File: config.mk
export PLATFORM = asap7
export DESIGN_NAME = mem_port_arbiter
export DESIGN_NICKNAME = d
export VERILOG_FILES = /design/src/rtl/mem_port_arbiter.sv
export SDC_FILE = /design/constraint.sdc
export NUM_CORES = 1
export LEC_CHECK = 0
export BUFFER_PORTS_ARGS = -buffer_cell BUFx2_ASAP7_75t_R
export CORE_MARGIN = 0.75
export CORE_UTILIZATION = 26
export CORNER = BC
export DETAILED_ROUTE_END_ITERATION = 16
export PLACE_DENSITY_LB_ADDON = 0.15
export SLEW_MARGIN = 5
export SYNTH_ARGS = -nofsm -noshare
export SYNTH_HDL_FRONTEND = slang
export SYNTH_SLANG_ARGS = --single-unit
File: constraint.sdc
# times in ps, capacitances in fF
create_clock -name clk -period 1580 [get_ports clk]
set_clock_uncertainty 10 [all_clocks]
set_input_delay 395 -clock clk [delete_from_list [all_inputs] [get_ports clk]]
set_output_delay 395 -clock clk [all_outputs]
set_load 5 [all_outputs]
File: src/rtl/mem_port_arbiter.sv
// Shares one single-ported memory between instruction fetch and data access.
// One transaction in flight at a time; responses are routed back to whichever side owns it.
module mem_port_arbiter #(
    parameter int DATA_WIDTH      = 32,
    parameter int ADDR_WIDTH      = 32,
    parameter int MAX_DATA_STREAK = 4
) (
    input  logic                    clk,
    input  logic                    arst,
    input  logic                    if_req,
    input  logic [ADDR_WIDTH-1:0]   if_addr,
    input  logic                    if_flush,
    output logic                    if_gnt,
    output logic                    if_rvalid,
    output logic [DATA_WIDTH-1:0]   if_rdata,
    input  logic                    dm_req,
    input  logic                    dm_we,
    input  logic [DATA_WIDTH/8-1:0] dm_be,
    input  logic [ADDR_WIDTH-1:0]   dm_addr,
    input  logic [DATA_WIDTH-1:0]   dm_wdata,
    output logic                    dm_gnt,
    output logic                    dm_rvalid,
    output logic [DATA_WIDTH-1:0]   dm_rdata,
    output logic                    mem_req,
    output logic                    mem_we,
    output logic [DATA_WIDTH/8-1:0] mem_be,
    output logic [ADDR_WIDTH-1:0]   mem_addr,
    output logic [DATA_WIDTH-1:0]   mem_wdata,
    input  logic                    mem_gnt,
    input  logic                    mem_rvalid,
    input  logic [DATA_WIDTH-1:0]   mem_rdata,
    output logic                    busy,
    output logic [1:0]              o_dbg_state
);
    localparam int SW = $clog2(MAX_DATA_STREAK + 1);
    localparam logic [SW-1:0] STREAK_MAX = SW'(MAX_DATA_STREAK);

    typedef enum logic [1:0] {
        S_IDLE = 2'd0,
        S_REQ  = 2'd1,
        S_RESP = 2'd2
    } state_t;

    state_t                  r_state;
    state_t                  w_next;
    logic [SW-1:0]           r_streak;
    logic                    r_owner_if;
    logic                    r_drop;
    logic                    r_mem_we;
    logic [DATA_WIDTH/8-1:0] r_mem_be;
    logic [ADDR_WIDTH-1:0]   r_mem_addr;
    logic [DATA_WIDTH-1:0]   r_mem_wdata;
    logic                    r_if_rvalid;
    logic                    r_dm_rvalid;
    logic [DATA_WIDTH-1:0]   r_if_rdata;
    logic [DATA_WIDTH-1:0]   r_dm_rdata;

    logic w_if_eff;
    logic w_fetch_wins;
    logic w_gnt_if;
    logic w_gnt_dm;

    // Grants are combinational from IDLE; gating with arst keeps every output low while reset is held.
    always_comb begin
        w_if_eff     = if_req & ~if_flush;
        w_fetch_wins = w_if_eff & (~dm_req | (r_streak == STREAK_MAX));
        w_gnt_if     = (r_state == S_IDLE) & ~arst & w_fetch_wins;
        w_gnt_dm     = (r_state == S_IDLE) & ~arst & dm_req & ~w_fetch_wins;
    end

    always_comb begin
        w_next = r_state;
        case (r_state)
            S_IDLE:  if (w_gnt_if | w_gnt_dm) w_next = S_REQ;
            S_REQ:   if (mem_gnt)             w_next = S_RESP;
            S_RESP:  if (mem_rvalid)          w_next = S_IDLE;
            default:                          w_next = S_IDLE;
        endcase
    end

    always_ff @(posedge clk or posedge arst) begin
        if (arst) begin
            r_state     <= S_IDLE;
            r_streak    <= '0;
            r_owner_if  <= 1'b0;
            r_drop      <= 1'b0;
            r_mem_we    <= 1'b0;
            r_mem_be    <= '0;
            r_mem_addr  <= '0;
            r_mem_wdata <= '0;
            r_if_rvalid <= 1'b0;
            r_dm_rvalid <= 1'b0;
            r_if_rdata  <= '0;
            r_dm_rdata  <= '0;
        end else begin
            r_state     <= w_next;
            r_if_rvalid <= 1'b0;
            r_dm_rvalid <= 1'b0;
            case (r_state)
                S_IDLE: begin
                    r_drop <= 1'b0;
                    if (w_gnt_if) begin
                        r_owner_if  <= 1'b1;
                        r_mem_we    <= 1'b0;
                        r_mem_be    <= '1;
                        r_mem_addr  <= if_addr;
                        r_mem_wdata <= '0;
                        r_streak    <= '0;
                    end else begin
                        if (w_gnt_dm) begin
                            r_owner_if  <= 1'b0;
                            r_mem_we    <= dm_we;
                            r_mem_be    <= dm_be;
                            r_mem_addr  <= dm_addr;
                            r_mem_wdata <= dm_wdata;
                        end
                        // Streak only grows while fetch is actually being held off.
                        if (!w_if_eff)
                            r_streak <= '0;
                        else if (w_gnt_dm && (r_streak != STREAK_MAX))
                            r_streak <= r_streak + SW'(1);
                    end
                end
                S_REQ: begin
                    if (r_owner_if && if_flush) r_drop <= 1'b1;
                end
                S_RESP: begin
                    if (mem_rvalid) begin
                        r_drop <= 1'b0;
                        if (r_owner_if) begin
                            if (!(r_drop || if_flush)) begin
                                r_if_rvalid <= 1'b1;
                                r_if_rdata  <= mem_rdata;
                            end
                        end else begin
                            r_dm_rvalid <= 1'b1;
                            r_dm_rdata  <= mem_rdata;
                        end
                    end else if (r_owner_if && if_flush) begin
                        r_drop <= 1'b1;
                    end
                end
                default: ;
            endcase
        end
    end

    assign if_gnt      = w_gnt_if;
    assign dm_gnt      = w_gnt_dm;
    assign if_rvalid   = r_if_rvalid;
    assign if_rdata    = r_if_rdata;
    assign dm_rvalid   = r_dm_rvalid;
    assign dm_rdata    = r_dm_rdata;
    assign mem_req     = (r_state == S_REQ);
    assign mem_we      = r_mem_we;
    assign mem_be      = r_mem_be;
    assign mem_addr    = r_mem_addr;
    assign mem_wdata   = r_mem_wdata;
    assign busy        = (r_state != S_IDLE);
    assign o_dbg_state = r_state;
endmodule

Yosys cells after proc, flatten, opt, wreduce, memory -nomap -nowiden
Cells that the tools add are included.
- register bits after elaboration: 142
- input port bits: 140
- output and inout bits: 141
- word-level logic and storage cells: 74
- $add $sub $neg: 1
- eq/ne operators: 8
- mux-type cells: 27
- bitwise operators: 14
- reduce and logical (&&, ||, !) cells: 12
- operators with widths (operator ; count):
    32-bit 2-to-1 mux ; 4
    1-bit 2-to-1 mux ; 13
    3-bit 2-to-1 mux ; 3
    4-bit 2-to-1 mux ; 2
    1-bit bitwise AND ; 6
    2-bit 2-to-1 mux ; 3
    1-bit inverter ; 6
    2-bit one-hot mux with 3 select lines ; 1
    3-bit AND reduction ; 2
    2-bit by 1-bit inequality test with 1-bit output, second input constant ; 2
    2-bit AND reduction ; 2
    4-bit AND reduction ; 1
    2-bit nonzero test ; 2
    3-bit by 1-bit adder with 3-bit output, second input constant ; 1
    3-bit == test, second input constant ; 1
    3-bit by 1-bit inequality test with 1-bit output, second input constant ; 1
    3-bit inequality test, second input constant ; 1
    1-bit one-hot mux with 3 select lines ; 1
    3-bit nonzero test ; 1
    2-bit by 1-bit == test with 1-bit output, second input constant ; 1
    2-bit == test, second input constant ; 1
    1-bit logical AND ; 2
    2-bit zero test ; 1
    2-bit inequality test, second input constant ; 1
    2 further kinds ; 3

Longest topological paths before layout
Gate-level depths: netlist of run 1.
- word-level depth: 9
- depth in mapped cells: 7
- mapped depth without buffers: 5

Worst setup path after synthesis of run 1
OpenSTA, ideal clock, no wires.
- kind: input -> output
- start: input arst
- end: output dm_gnt
- arrival time: 660.1 ps
- required time: 1175.0 ps
- setup slack: 514.9 ps
- cell stages on the path: 5
- path buffers: 2
- cell sequence: INVx2 AND3x1 BUFx3 BUFx2 AND2x2
- longest elaborated chain between the ends: 4
- RTL lines (what ; line ; source):
    start: declaration ; 9 ; input logic arst,
    1-bit inverter ; 68 ; w_gnt_dm = (r_state == S_IDLE) & ~arst & dm_req & ~w_fetch_wins;
    1-bit bitwise AND (3 in a row) ; 68 ;
    end: declaration ; 21 ; output logic dm_gnt,
Every way passes these cells.

Worst setup path in the final report of run 1
- start: input arst
- end: output if_gnt
- longest elaborated chain between the ends: 3
- RTL lines (what ; line ; source):
    1-bit inverter ; 67 ; w_gnt_if = (r_state == S_IDLE) & ~arst & w_fetch_wins;
    1-bit bitwise AND (2 in a row) ; 67 ;
    end: declaration ; 13 ; output logic if_gnt,
Every way passes these cells.

==> results of run 1 <==
==> power by group <==
part | leakage, nW | switching [mW] | internal [mW]
combinational | 39.4 | 0.194 | 0.139
sequential | 16.4 | 0.0268 | 0.219
clock | 4.81 | 0.0526 | 0.0873
total | 60.7 | 0.274 | 0.445
==> layout make-up <==
type | instances | area (um^2)
flip-flops and latches | 142 | 53.8
multi-input cells | 310 | 31.8
repair buffers | 281 | 20.6
inverters | 155 | 6.88
clock buffers | 28 | 5.02
clock inverters | 3 | 0.233
well taps | 140 | 4.08
tie cells | 142 | 6.21
fillers | 1865 | 234
==> state kept, by name, indices dropped and copies added, names as in the netlist, 2 cells and up <==
register / cells
mem_wdata: 32
o_dbg_state: 2
if_rdata: 32
dm_rdata: 32
mem_addr: 32
r_streak: 3
mem_be: 4
==> critical path, delay by kind of cell <==
| family | cells | cell delay, ps |
|---|---|---|
| and+or+nand+nor | 2 | 81 |
| buffers and inverters | 4 | 139 |
==> worst paths after layout <==
path                       depth (start not counted)  slack, ps                         to                       start
setup / recovery                                   6        545                     if_gnt                        arst
hold / removal                                     1         29   mem_addr[14]$_DFFE_PP0P_    mem_addr[14]$_DFFE_PP0P_
setup reg to reg                                   4       1237    dm_rdata[2]$_DFFE_PP0P_  o_dbg_state[0]$_DFFE_PP0P_
hold reg to reg                                    1         29   mem_addr[14]$_DFFE_PP0P_    mem_addr[14]$_DFFE_PP0P_
max in group asynchronous                          3       1095   mem_addr[15]$_DFFE_PP0P_                        arst
min in group asynchronous                          2        337  mem_wdata[10]$_DFFE_PP0P_                        arst
==> through the flow <==
step                      instance area [um^2]  worst slack, ps  hold WS [ps]  total power, mW  instances
final                                      129              545          29.1            0.719       1201
after global placement                     123              527          29.5            0.585       1170
after global routing                       129              526          30.8            0.745       1201
after floorplan                            102              515          27.3            0.490        788
after CTS                                  129              532          29.5            0.727       1201
after detailed placement                   123              532          28.9            0.584       1170
==> cells by family (layout without fill, tap and decap cells) <==
group / count (synthesis) / after routing
buffers and inverters: 194 / 467
other: 1 / 142
and+or+nand+nor: 161 / 161
DFF: 142 / 142
AOI/OAI and AO/OA: 149 / 149
==> placed cells by master (no fill, tap or decap), drive strengths merged <==
| cell | n |
|---|---|
| AND3 | 35 |
| AO21 | 5 |
| OR4 | 2 |
| INV | 158 |
| OA21 | 67 |
| DFFASRHQN | 142 |
| OR3 | 4 |
| TIEHI | 142 |
| AOI22 | 2 |
| NAND2 | 38 |
| AND5 | 1 |
| AND2 | 10 |
| OA211 | 37 |
| BUF | 309 |
| OAI21 | 1 |
| AO32 | 3 |
| AO221 | 34 |
| AND4 | 2 |
| NOR2 | 2 |
| OR2 | 67 |
==> layer usage <==
metal  up-vias  wire (um)
M1        2730          -
M2        3977       1000
M3         468       1080
M4         166        251
M5           0        142
M6           0          0
M7           -          0
==> results.md, run 1 <==
* Status: finished clean
* Worst skew pair latency at around 63 ps
* Initial Util at between 20% and 30%
* Most used routing layer: M2
* Leakage at 60.7 nW
* Core Box Area at about 360 um^2
* Most frequent cell after synthesis: INVx1
* CTS tree: built
* Post-Synthesis Cell Area at ~96 um^2
* Maximum Capacitance Violations at 0
* Setup Buffers After CTS at 0
* GRT Util Overall at between 7 and 8%
* Adder-cell area share of the yosys netlist at 0%
* Clock net sink count at 142
* WP data required at 1175 ps
* Largest net degree at the start of global routing at between 100 and 150
* Largest family of logic cells by synthesized area: compound AO/OA/AOI/OAI gates
* Ranking of synthesized cells by area: DFFASRHQNx1, OA21x2, INVx1
* Min Clock Period, post-route at 1035 ps
* Data arrival, critical path at about 630 ps
* Crit Path Class: primary input to primary output
* Worst path slowest cell: INVx2
* Overall die width at 20.7 um
* RSZ-0062 raised after global routing: false
* Via Count at around 7.3k
* Share of cells above drive strength 1 at 46.9%
* M4 usage at between 3 and 4%
* Fin util at between 30% and 40%
* Sequential share of the synthesized area at 56.1%
* Final setup violating endpoints at 0
* Area Overhead vs Synth at 34.0%
* Distinct cells, synth at 27
* Main synth FF type: DFFASRHQNx1
* Synth top cells by count: INVx1, DFFASRHQNx1, OA21x2, OR2x2, NAND2x1
* Die ar. at around 430 um^2
* Yosys Warn Count at 1
* Vias in the first global route at 7,035
* Crit-path most repeated cell: BUFx2
* Simple logic cell fraction of the synthesized area at approximately 15%
* HPWL after detailed placement at between 1.5 and 2 mm
* Slew Limit Fails at 0
* ANT cells at 0
* WL final at 2.48 mm
* Initial DRC Count at between 150 and 200
* Crit-path max cell delay at 59 ps
* Port bufs at 280
* Compound-Gate Fraction of Synth Area at 18.0%
* Worst-case clock buffer depth at 2
* Hold_buf cts at 0
* Area share of xor/xnor cells in the synthesized design at 0%
* # rows at 70
* Nets at around 1.2k
* Clock root buffer master: BUFx4
* Routed Antenna Nets at 0
* Vias per std cell at about 6.1
* Mapped Cells at 647
* Final Cycle Share at roughly 66%
* Worst-margin pin slew at about 250 ps
* First-pass GRT wire length at 3.76 mm
* Peak supply drop at roughly 0.0012 V
* CTS Buf Count at 17
* Global routing usage on M3 at 12.6%
* Crit Path Max Fanout at 47
* Synthesized flop and latch total at 142
* Mean Syn Cell Area at 0.148 um^2
* Setup TNS at 0 ps
* Gpl congestion at around 0.55
* Largest area contributor in the netlist: DFFASRHQNx1
* Fin. Hold Viols at 0
* Async S/R FF share, synth at 100%
* H-tree depth at 4
* I/O pin total at 281
* M2 Resource Use GR at 15.7%
* Post-route DRC at 0
* Wirelength per Cell at about 2.1 um
* Clk slew on worst S/H paths at ~11 ps
* CP Launch Type: primary input
* Power per cell area at ~5600 mW/mm^2
* Relative slew slack at between 20% and 30%
* Overflow after GRT at 0
* Iteration count of the initial detailed-routing pass at 4
* Worst Hold Class: register to register
* Top cell type's share of synthesized area at a little under three fifths
* Max Clk Rate at between 900 and 1000 MHz
* Critical Path, Cell by Cell: BUFx2, INVx3, AND4x1, NAND2x1, INVx2, BUFx2
* Nature of the critical path endpoint: primary output
* Gates resized, CTS repair at 0
* DIE HEIGHT at just over 20 um
No activity file was read; power rests on OpenSTA's default activity.
==> run 2: changes to the inputs <==
==> constraint.sdc (replaced) <==
# times in ps, capacitances in fF
create_clock -name clk -period 900 [get_ports clk]
set_clock_uncertainty 10 [all_clocks]
set_input_delay 225 -clock clk [delete_from_list [all_inputs] [get_ports clk]]
set_output_delay 225 -clock clk [all_outputs]
set_load 5 [all_outputs]
==> run 2 against run 1 <==
Effect of this change:
- sequential share of layout area decreased by 0.095 points
- combinational power increased by 75%
- core utilization increased by 0.080 points
==> results.md, run 2 (synthesized netlist as in run 1, its figures left out) <==
* M3 Routed Length at 1.07 mm (was 1.08 mm)
* Reg2reg setup slack at 551 ps (was 1237 ps)
* Relative slew slack at 22.4% (was 23.0%)
* Final setup violating endpoints at 0 (unchanged)
* Via Count at 7,418 (was 7,341)
* Top Family by Delay on Critical Path: buffers and inverters (unchanged)
* Largest net degree at the start of global routing at 105 (was 101)
* Crit-path max cell delay at 63 ps (was 59 ps)
* Nets at 1,190 (was 1,189)
* Worst-case clock buffer depth at 2 (unchanged)
* Buffers and inverters on the worst path at 4 (unchanged)
* Wirelength per Cell at 2.06 um (about the same)
* Worst hold start: mem_addr[14]$_DFFE_PP0P_ (unchanged)
* CTS tree: built (unchanged)
* Most frequent cells in the layout: BUFx2, INVx1, DFFASRHQNx1, TIEHIx1 (unchanged)
* ANT cells at 0 (unchanged)
* Routed Antenna Nets at 0 (unchanged)
* Iteration count of the initial detailed-routing pass at 4 (unchanged)
* Worst skew pair latency at 63 ps (about the same)
* # rows at 70 (unchanged)
* Worst path slowest cell: NAND2x1 (was INVx2)
* Clk slew on worst S/H paths at 11 ps (about the same)
* Initial Util at 26.5% (unchanged)
* Crit Path Max Fanout at 43 (was 47)
* Setup slack after layout at 200 ps (was 545 ps)
* Power per cell area at 9870 mW/mm^2 (was 5590 mW/mm^2)
* GRT Util Overall at 7.01% (was 7.05%)
* HPWL after detailed placement at 1.72 mm (was 1.73 mm)
* Worst-margin pin slew at 248 ps (was 246 ps)
* DIE HEIGHT at 20.7 um (unchanged)
* Gates resized, CTS repair at 0 (unchanged)
* Maximum Capacitance Violations at 0 (unchanged)
* Status: finished clean (unchanged)
* Peak supply drop at 0.00157 V (was 0.00115 V)
* Commonest non-fill, non-tap cell in the layout: BUFx2 (unchanged)
* WL final at 2.47 mm (was 2.48 mm)
* Worst Hold Depth at 1 (unchanged)
* Final Cycle Share at between 70% and 80%
* Reg2reg start: o_dbg_state[0]$_DFFE_PP0P_ (unchanged)
* WP data required at 665 ps (was 1175 ps)
* Setup Buffers After CTS at 0 (unchanged)
* First-pass GRT wire length at 3.75 mm (was 3.76 mm)
* Crit-path most repeated cell: BUFx2 (unchanged)
* Worst Hold Class: register to register (unchanged)
* Clock root buffer master: BUFx4 (unchanged)
* I/O pin total at 281 (unchanged)
* Slew Limit Fails at 0 (unchanged)
* Inst Count DP at 1,171 (was 1,170)
* Vias in the first global route at 6,861 (was 7,035)
* Core Box Area at 362 um^2 (unchanged)
* Die ar. at 429 um^2 (unchanged)
* Setup TNS at 0 ps (unchanged)
* Worst reg2reg endpoint: dm_rdata[24]$_DFFE_PP0P_ (was dm_rdata[2]$_DFFE_PP0P_)
* Dpl ws at 186 ps (was 532 ps)
* Nature of the critical path endpoint: primary output (unchanged)
* Fin cells at 1,201 (unchanged)
* Fin. Hold Viols at 0 (unchanged)
* Min Hold Slack at 29.2 ps (was 29.1 ps)
* Worst Hold Endpoint: mem_addr[14]$_DFFE_PP0P_ (unchanged)
* Gpl congestion at 0.546 (was 0.547)
* Port bufs at 280 (unchanged)
* Total power at 1.27 mW (was 0.719 mW)
* Area Overhead vs Synth at 34.3% (was 34.0%)
* M2 Routed Length at 989 um (was 1.00 mm)
* CTS Buf Count at 17 (unchanged)
* Overall die width at 20.7 um (unchanged)
* RSZ-0062 raised after global routing: false (unchanged)
* WP depth at 6 (unchanged)
* CP Launch Type: primary input (unchanged)
* Wire length on M4 at 271 um (was 251 um)
* Initial DRC Count at 135 (was 171)
* Hold_buf cts at 0 (unchanged)
* Post-route DRC at 0 (unchanged)
* Clock net sink count at 142 (unchanged)
* Leakage at 61.0 nW (was 60.7 nW)
* Worst Reg-to-Reg Cells at 4 (unchanged)
* Overflow after GRT at 0 (unchanged)
* Vias per std cell at 6.18 (was 6.11)
* Max Clk Rate at roughly 1400 MHz
* Critical Path, Cell by Cell: BUFx2, INVx3, AND4x1, NAND2x1, INVx2, BUFx2 (unchanged)
* Data arrival, critical path at 465 ps (was 630 ps)
* H-tree depth at 4 (unchanged)
* Crit Path Class: primary input to primary output (unchanged)
* Share of cells above drive strength 1 at 46.9% (unchanged)
* Min Clock Period, post-route at 700 ps
run 2: changes by cell type in the layout (fill, tap and decap cells not counted), sizes merged:
cell	before	now
BUF	309	310
INV	158	157
run 2: cell type report:
cell class | instances | area (um^2)
clock buffer | 28 | 5.28
inverter | 155 | 6.88
tap | 140 | 4.08
tie | 142 | 6.21
sequential | 142 | 53.8
clock inverter | 2 | 0.175
fill | 1883 | 233
multi-input combinational | 310 | 31.8
timing repair buffer | 282 | 20.6
run 2: metrics by stage:
stage	util (%)	area [um^2]
after floorplan	-	102
after global routing	35.6	129
final	35.6	129
after CTS	35.6	129
after detailed placement	34.1	123
after global placement	34.1	123
run 2: report_power, final:
part	internal (mW)	total, mW	switching, mW
sequential	0.384	0.431	0.0466
clock	0.162	0.255	0.0928
combinational	0.244	0.586	0.341
run 2: worst max-delay path by stage:
stage | from | endpoint
final | arst | if_gnt
after global routing | arst | if_gnt
after CTS | arst | if_gnt
after detailed placement | arst | if_gnt
after global placement | arst | if_gnt
after floorplan | arst | dm_gnt
run 2: routing by layer:
metal | GRT usage (%) | part of all wire (%) | vias up
M5 | 2.92 | 5.5 | 0
M3 | 12.4 | 43 | 517
M6 | 0 | 0 | 0
M1 | - | - | 2731
M7 | 0 | 0 | -
M4 | 3.75 | 11 | 156
M2 | 15.8 | 40 | 4014
==> run 3: changes to the inputs <==
==> constraint.sdc (replaced) <==
# times in ps, capacitances in fF
create_clock -name clk -period 600 [get_ports clk]
set_clock_uncertainty 10 [all_clocks]
set_input_delay 150 -clock clk [delete_from_list [all_inputs] [get_ports clk]]
set_output_delay 150 -clock clk [all_outputs]
set_load 5 [all_outputs]
==> run 3 against run 2 <==
Effect of this change:
- sequential power is 50% higher
- first-iteration DRC count is 42% higher
- core utilization is 0.27 points higher
- sequential share of layout area is 0.31 points lower
- setup slack worse by 68 ps
- clock power is 52% higher
- global-route usage hardly changed
- non-clock buffer count is 7 higher
- highest routed layer unchanged
==> results.md, run 3 (synthesized netlist as in run 1, its figures left out) <==
* Status: finished clean (unchanged)
* Most frequent cells in the layout: BUFx2, INVx1, DFFASRHQNx1, TIEHIx1 (unchanged)
* # rows at 70 (unchanged)
* Setup Buffers After CTS at 0 (unchanged)
* Total power at 1.91 mW (was 1.27 mW)
* Initial DRC Count at 192 (was 135)
* Worst-margin pin slew at 250 ps (was 248 ps)
* ANT cells at 0 (unchanged)
* Die ar. at 429 um^2 (unchanged)
* Gates resized, CTS repair at 0 (unchanged)
* Vias per std cell at 6.18 (about the same)
* Max Clk Rate at 2130 MHz
* Wire length on M4 at 278 um (was 271 um)
* GRT Util Overall at 7.05% (was 7.01%)
* WP data required at 440 ps (was 665 ps)
* Wirelength per Cell at 2.06 um (about the same)
* Overflow after GRT at 0 (unchanged)
* Gpl congestion at 0.549 (was 0.546)
* Worst Hold Class: register to register (unchanged)
* Core Box Area at 362 um^2 (unchanged)
* Clock net sink count at 142 (unchanged)
* Initial Util at 26.5% (unchanged)
* Worst hold start: mem_addr[14]$_DFFE_PP0P_ (unchanged)
* Vias in the first global route at 7,057 (was 6,861)
* CP Launch Point: if_flush (was arst)
* Port bufs at 280 (unchanged)
* DIE HEIGHT at 20.7 um (unchanged)
* Power per cell area at 14,700 mW/mm^2 (was 9870 mW/mm^2)
* Share of cells above drive strength 1 at 47.4% (was 46.9%)
* First-pass GRT wire length at 3.77 mm (was 3.75 mm)
* Worst-case clock buffer depth at 2 (unchanged)
* Post-route DRC at 0 (unchanged)
* Final setup violating endpoints at 0 (unchanged)
* M3 Routed Length at 1.11 mm (was 1.07 mm)
* Peak supply drop at 0.00266 V (was 0.00157 V)
* Maximum Capacitance Violations at 0 (unchanged)
* I/O pin total at 281 (unchanged)
* Hold_buf cts at 0 (unchanged)
* Fin. Hold Viols at 0 (unchanged)
* Nets at 1,197 (was 1,190)
* Iteration count of the initial detailed-routing pass at 6 (was 4)
* Slew Limit Fails at 0 (unchanged)
* Placed Area at 124 um^2 (was 123 um^2)
* Inst Count DP at 1,177 (was 1,171)
* M2 Routed Length at 980 um (was 989 um)
* Reg2reg start: o_dbg_state[1]$_DFFE_PP0P_ (was o_dbg_state[0]$_DFFE_PP0P_)
* Min Clock Period, post-route at about 470 ps
* Commonest non-fill, non-tap cell in the layout: BUFx2 (unchanged)
* CP Launch Type: primary input (unchanged)
* WL final at 2.49 mm (was 2.47 mm)
* Nature of the critical path endpoint: primary output (unchanged)
* Setup TNS at 0 ps (unchanged)
* Crit Path Class: primary input to primary output (unchanged)
* Area Overhead vs Synth at 35.3% (was 34.3%)
* Leakage at 62.2 nW (was 61.0 nW)
* Largest net degree at the start of global routing at 97 (was 105)
* Routed Antenna Nets at 0 (unchanged)
* Highest routed layer: M5 (unchanged)
* Fin cells at 1,210 (was 1,201)
* Overall die width at 20.7 um (unchanged)
* Via Count at 7,481 (was 7,418)
* Final instance area at 130 um^2 (was 129 um^2)
* Clock root buffer master: BUFx4 (unchanged)
* Crit Path Max Fanout at 34 (was 43)
* HPWL after detailed placement at 1.75 mm (was 1.72 mm)
* CTS tree: built (unchanged)
* Final Cycle Share at between 70% and 80%
* Data arrival, critical path at 308 ps (was 465 ps)
* RSZ-0062 raised after global routing: false (unchanged)
* Clk slew on worst S/H paths at 12 ps (was 11 ps)
* CTS Buf Count at 17 (unchanged)
* H-tree depth at 4 (unchanged)
* Worst skew pair latency at 64 ps (was 63 ps)
* Relative slew slack at 21.8% (was 22.4%)
[run 3: changes by cell type in the layout (fill, tap and decap cells not counted), sizes merged]
cell  before  now
INV      157  164
BUF      310  312
[run 3: layer usage]
| metal | track usage [%] | vias up |
|---|---|---|
| M5 | 2.88 | 0 |
| M6 | 0 | 0 |
| M7 | 0 | - |
| M4 | 3.67 | 153 |
| M1 | - | 2747 |
| M3 | 12.7 | 481 |
| M2 | 15.7 | 4100 |
[run 3: critical path: stages]
cell and delay, ps:
BUFx2 14, INVx1 18, AND4x1 18, NAND2x1 62, INVx2 14, BUFx2 24
[run 3: final cells by class]
cell class	count	area, um^2
repair buffers	289	21.5
clock buffers	23	4.77
inverters	155	6.88
tie cells	142	6.21
flip-flops and latches	142	53.8
fillers	1855	232
clock inverters	9	0.802
multi-input cells	310	31.8
well taps	140	4.08
[run 3: stage by stage]
stage / hold slack, ps / setup WS (ps) / utilization, %
floorplan: 27.3 / 24.9 / -
global placement: 28.7 / 134 / 34.2
detailed placement: 29.0 / 134 / 34.2
CTS: 29.3 / 134 / 35.8
global route: 30.8 / 122 / 35.8
finish: 29.2 / 132 / 35.8
[run 3: path summary, 6_finish.rpt]
path	depth (start not counted)	end	slack, ps
min	1	mem_addr[14]$_DFFE_PP0P_	29
max in group asynchronous	5	if_rdata[0]$_DFFE_PP0P_	319
max	6	if_gnt	132
min in group asynchronous	3	mem_wdata[8]$_DFFE_PP0P_	108
min reg2reg	1	mem_addr[14]$_DFFE_PP0P_	29
max reg2reg	5	mem_be[2]$_DFFE_PP0P_	304
[run 3: report_power, final]
| part | internal (mW) | leakage [nW] | switching (mW) |
|---|---|---|---|
| Sequential | 0.575 | 16.4 | 0.0708 |
| Combinational | 0.367 | 40.5 | 0.513 |
| Clock | 0.233 | 5.18 | 0.154 |
